==> config.mk <==
export PLATFORM = asap7
export DESIGN_NAME = group_serializer
export DESIGN_NICKNAME = d
export VERILOG_FILES = /design/src/rtl/group_serializer.sv
export SDC_FILE = /design/constraint.sdc
export NUM_CORES = 1
export LEC_CHECK = 0
export BUFFER_PORTS_ARGS = -buffer_cell BUFx2_ASAP7_75t_R
export CAP_MARGIN = 15
export CORE_MARGIN = 2
export CORE_UTILIZATION = 41
export CORNER = WC
export CTS_CLUSTER_SIZE = 25
export DETAILED_ROUTE_END_ITERATION = 16
export PLACE_DENSITY = 0.66
export RECOVER_POWER = 100
export SYNTH_ARGS = -nofsm -noshare
export SYNTH_HDL_FRONTEND = slang
export SYNTH_SLANG_ARGS = --single-unit
==> constraint.sdc <==
# times in ps, capacitances in fF
create_clock -name clk_i -period 550 [get_ports clk_i]
set_input_delay 55 -clock clk_i [delete_from_list [all_inputs] [get_ports clk_i]]
set_output_delay 55 -clock clk_i [all_outputs]
set_load 5 [all_outputs]
==> src/rtl/group_serializer.sv <==
// group_serializer
//
// Parallel-to-serial converter. A GROUP_SIZE-bit group is captured on an edge
// with load_i && ready_o. It is then streamed out MSB first, one bit per edge
// with enable_i=1. A new group may be loaded in the last-bit cycle, so groups
// can run back to back without an idle cycle.
//
// Ports
//   clk_i                 clock, rising edge
//   rst_i                 asynchronous reset, active high
//   load_i                request to capture grouped_elements_i (only when ready_o)
//   grouped_elements_i    group to transmit
//   enable_i              downstream consumes the current bit on this edge
//   ready_o               block can accept a group this cycle (combinational on enable_i)
//   element_o             current serial bit, 0 when element_valid_o=0
//   element_valid_o       element_o carries a live bit
//   group_done_o          one-cycle pulse after the last bit of a group is consumed
module group_serializer #(
    parameter int unsigned GROUP_SIZE  = 16,
    parameter int unsigned COUNT_WIDTH = 5
) (
    input  logic                  clk_i,
    input  logic                  rst_i,
    input  logic                  load_i,
    input  logic [GROUP_SIZE-1:0] grouped_elements_i,
    input  logic                  enable_i,
    output logic                  ready_o,
    output logic                  element_o,
    output logic                  element_valid_o,
    output logic                  group_done_o
);

    localparam logic [COUNT_WIDTH-1:0] LastIdx = COUNT_WIDTH'(GROUP_SIZE - 1);

    typedef enum logic [0:0] {StIdle, StSend} state_e;

    state_e                  state_q, state_d;
    logic [GROUP_SIZE-1:0]   shadow_q, shadow_d;
    logic [COUNT_WIDTH-1:0]  bit_idx_q, bit_idx_d;
    logic                    done_q, done_d;

    logic last_bit;
    logic accept;

    // The last bit is being consumed on the coming edge.
    assign last_bit = (state_q == StSend) && (bit_idx_q == LastIdx) && enable_i;
    assign accept   = load_i && ready_o;

    // State register
    always_ff @(posedge clk_i or posedge rst_i) begin
        if (rst_i) begin
            state_q   <= StIdle;
            shadow_q  <= '0;
            bit_idx_q <= '0;
            done_q    <= 1'b0;
        end else begin
            state_q   <= state_d;
            shadow_q  <= shadow_d;
            bit_idx_q <= bit_idx_d;
            done_q    <= done_d;
        end
    end

    // Next-state logic
    always_comb begin
        state_d   = state_q;
        shadow_d  = shadow_q;
        bit_idx_d = bit_idx_q;
        done_d    = last_bit;
        if (accept) begin
            // Covers both the idle load and the back-to-back load on the last bit.
            state_d   = StSend;
            shadow_d  = grouped_elements_i;
            bit_idx_d = '0;
        end else if (last_bit) begin
            // Final shift leaves the shadow cleared; counter parks at 0.
            state_d   = StIdle;
            shadow_d  = shadow_q << 1;
            bit_idx_d = '0;
        end else if ((state_q == StSend) && enable_i) begin
            shadow_d  = shadow_q << 1;
            bit_idx_d = bit_idx_q + COUNT_WIDTH'(1);
        end
    end

    // Outputs
    always_comb begin
        ready_o         = (state_q == StIdle) || last_bit;
        element_valid_o = (state_q == StSend);
        element_o       = (state_q == StSend) && shadow_q[GROUP_SIZE-1];
        group_done_o    = done_q;
    end

endmodule

==> run summary <==
Non-Filler Instances - 231
Worst vdd ir - 1420 µV
Setup TNS - 0 ps
N_diodes - 0
Total GRT Usage - 0.0383
Inst Count DP - 226
Most frequent cell after synthesis - OR3x1
CP bufs+invs - 1
Tcrit/Tclk final - 0.855
RSZ-0062 raised after global routing - no
Register area share after synthesis - 0.466
Avg WL per Cell - 1.51 µm
Hold Path Class - primary input to flop
Slew HR - 0.485
CP max stage cell - DFFASRHQNx1
DR vias - 1280
Synth Warn # - 1
Status - finished clean
Final WL - 349 µm
Synth cell count leaders - 33 x OR3x1, 23 x DFFASRHQNx1, 22 x INVx1, 17 x NAND2x1, 10 x AND3x2
Initial Utilization - 0.431
Placer Congestion - 0.502
First-pass DRT Iterations - 2
IO Port Bufs - 23
Mapped Avg Cell Area - 0.131 µm²
M3 Wirelength - 160 µm
Nets - 204
Post-route ant nets - 0
Slew Viols, Final - 0
CP Launch Point - bit_idx_q[0]
Top delay family on crit path - flip-flops
Kind of critical path - flop to primary output
Largest net degree at the start of global routing - 36
Share of cells above drive strength 1 - 0.251
Cell taking the most area after synthesis - DFFASRHQNx1
Post-synth ARST share - 1.00
Mapped Cells - 143
R2R setup slack - 86 ps
Top cells by area, synth - DFFASRHQNx1 47%, OR3x1 15%, NAND2x1 7.9%, AND3x2 5.5%, INVx1 5.1%
Worst Hold Path Cells - 3
Initial drt markers - 27
CTS root buf - BUFx2
Worst-Margin Slew - 165 ps
Worst path arrival time - 415 ps
Max Clk Rate - 2130 MHz
Synthesized flop and latch total - 23
DIE AREA - 116 µm²
Critical path destination - ready_o
Vias in the first global route - 1259
Worst setup EP type - primary output
M2 Routed Length - 133 µm
Leak - 204 nW
Htree depth - 1
Min cycle time layout - 470 ps
Final setup vio count - 0
Post-synth cell types - 20
Reg2reg end - shadow_q[6]
Core box area - 43.4 µm²
Die Ht - 10.8 µm
Max Cap Viol - 0
Critical Path Fanout Max - 6
Clock Tree Buf Depth - 2
Layout area overhead - 19.6%
Row count - 24
Worst r2r path cells - 5
Clk_skew - 7.31 ps
Synth top area share - 0.466
Final hold vios - 0
DIE WIDTH - 10.8 µm
Remaining DRCs - 0
IO Count - 24
Total clock sinks - 23
Ys flop type - DFFASRHQNx1
M4 wire len - 28 µm
Crit path launch type - flop
Worst skew pair latency - 73 ps
CTS tree - done
Detailed Place HPWL - 257 µm
Via/cell ratio - 5.54
Synthesized cell area - 18.7 µm²
RR Startpoint - element_valid_o
Worst path cell trace - OR4x2 > NOR2x1 > AO21x1 > BUFx2
GRT overflow - 0
WP data required - 495 ps
Global-route wire length before repair - 570 µm
Post-cts resize count - 0
CP max stage delay - 133 ps
CTS Buf Count - 3
Worst-path clk slew - 63 ps
Final Hold Slack - 4.83 ps
Critical path depth - 4
PD cells - 6830 mW/mm²
## report_power, final
group	total [mW]	internal, mW	switching [mW]
logic	0.0577	0.0312	0.0264
clock network	0.0224	0.0104	0.0120
registers	0.0729	0.0601	0.0128
total	0.153	0.102	0.0511
## worst min-delay path by stage
stage,start,slack [ps],end
floorplan,enable_i,57,group_done_o
global placement,enable_i,96,group_done_o
detailed placement,enable_i,96,group_done_o
CTS,enable_i,2,group_done_o
global route,grouped_elements_i[0],0.6,shadow_q[0]
finish,load_i,5,element_valid_o
## timing repair
| item | in CTS | in global routing |
|---|---|---|
| endpoints found under the hold margin | 0 | 1 |
| hold buffers | 0 | 1 |
| setup buffers | 0 | 0 |
## worst reg2reg max path, delay by kind of cell, from the launching register on
family                 cells  stage delay, ps
AO/OA/AOI/OAI              1              87
buffers and inverters      1              73
flip-flops                 1             134
AND/OR/NAND/NOR            3             145
## metal layers
layer | track usage | share of wire | vias up
M6 | 0 | 0 | 0
M2 | 0.0814 | 0.38 | 688
M4 | 0.0153 | 0.080 | 18
M5 | 0.0209 | 0.074 | 0
M7 | 0 | 0 | -
M3 | 0.0709 | 0.46 | 54
M1 | - | - | 520
## flip-flops by register name (all words and copies together), names as in the netlist
signal,cells
group_done_o,1
shadow_q,16
element_valid_o,1
bit_idx_q,5
## layout by cell type (no fill, tap or decap), drive strengths merged
cell type  count
NAND3          1
AO21           2
NAND2         17
BUF           30
OAI21          4
AND3          19
NOR2           2
OA21           2
AO32           1
OR3           33
OR2            1
DFFASRHQN     23
OR4            1
OA211          2
INV           22
TIEHI         23
## cell type report
class                   count  area, µm²
fillers                   260       21.0
multi-input cells          85       7.92
inverters                  22      0.962
flip-flops and latches     23       8.72
well taps                  48       1.40
tie cells                  23       1.01
repair buffers             26       1.97
clock buffers               4      0.423
## cells by family (layout without fill, tap and decap cells)
| family | after synthesis | in the layout | synth area share |
|---|---|---|---|
| AOI/OAI and AO/OA | 11 | 11 | 0.0639 |
| other | 1 | 23 | 0.00234 |
| DFF | 23 | 23 | 0.466 |
| and+or+nand+nor | 74 | 74 | 0.359 |
| buffers and inverters | 34 | 52 | 0.109 |
## metrics by stage
step / utilization / cell area [µm²] / setup slack (ps) / power (mW)
after global placement: 0.505 / 21.9 / 111 / 0.130
after global routing: 0.516 / 22.4 / 62.5 / 0.159
after CTS: 0.514 / 22.3 / 76.7 / 0.154
final: 0.516 / 22.4 / 79.7 / 0.153
after floorplan: - / 19.7 / 164 / 0.127
after detailed placement: 0.505 / 21.9 / 98.2 / 0.132
(Power assumes the default switching activity.)
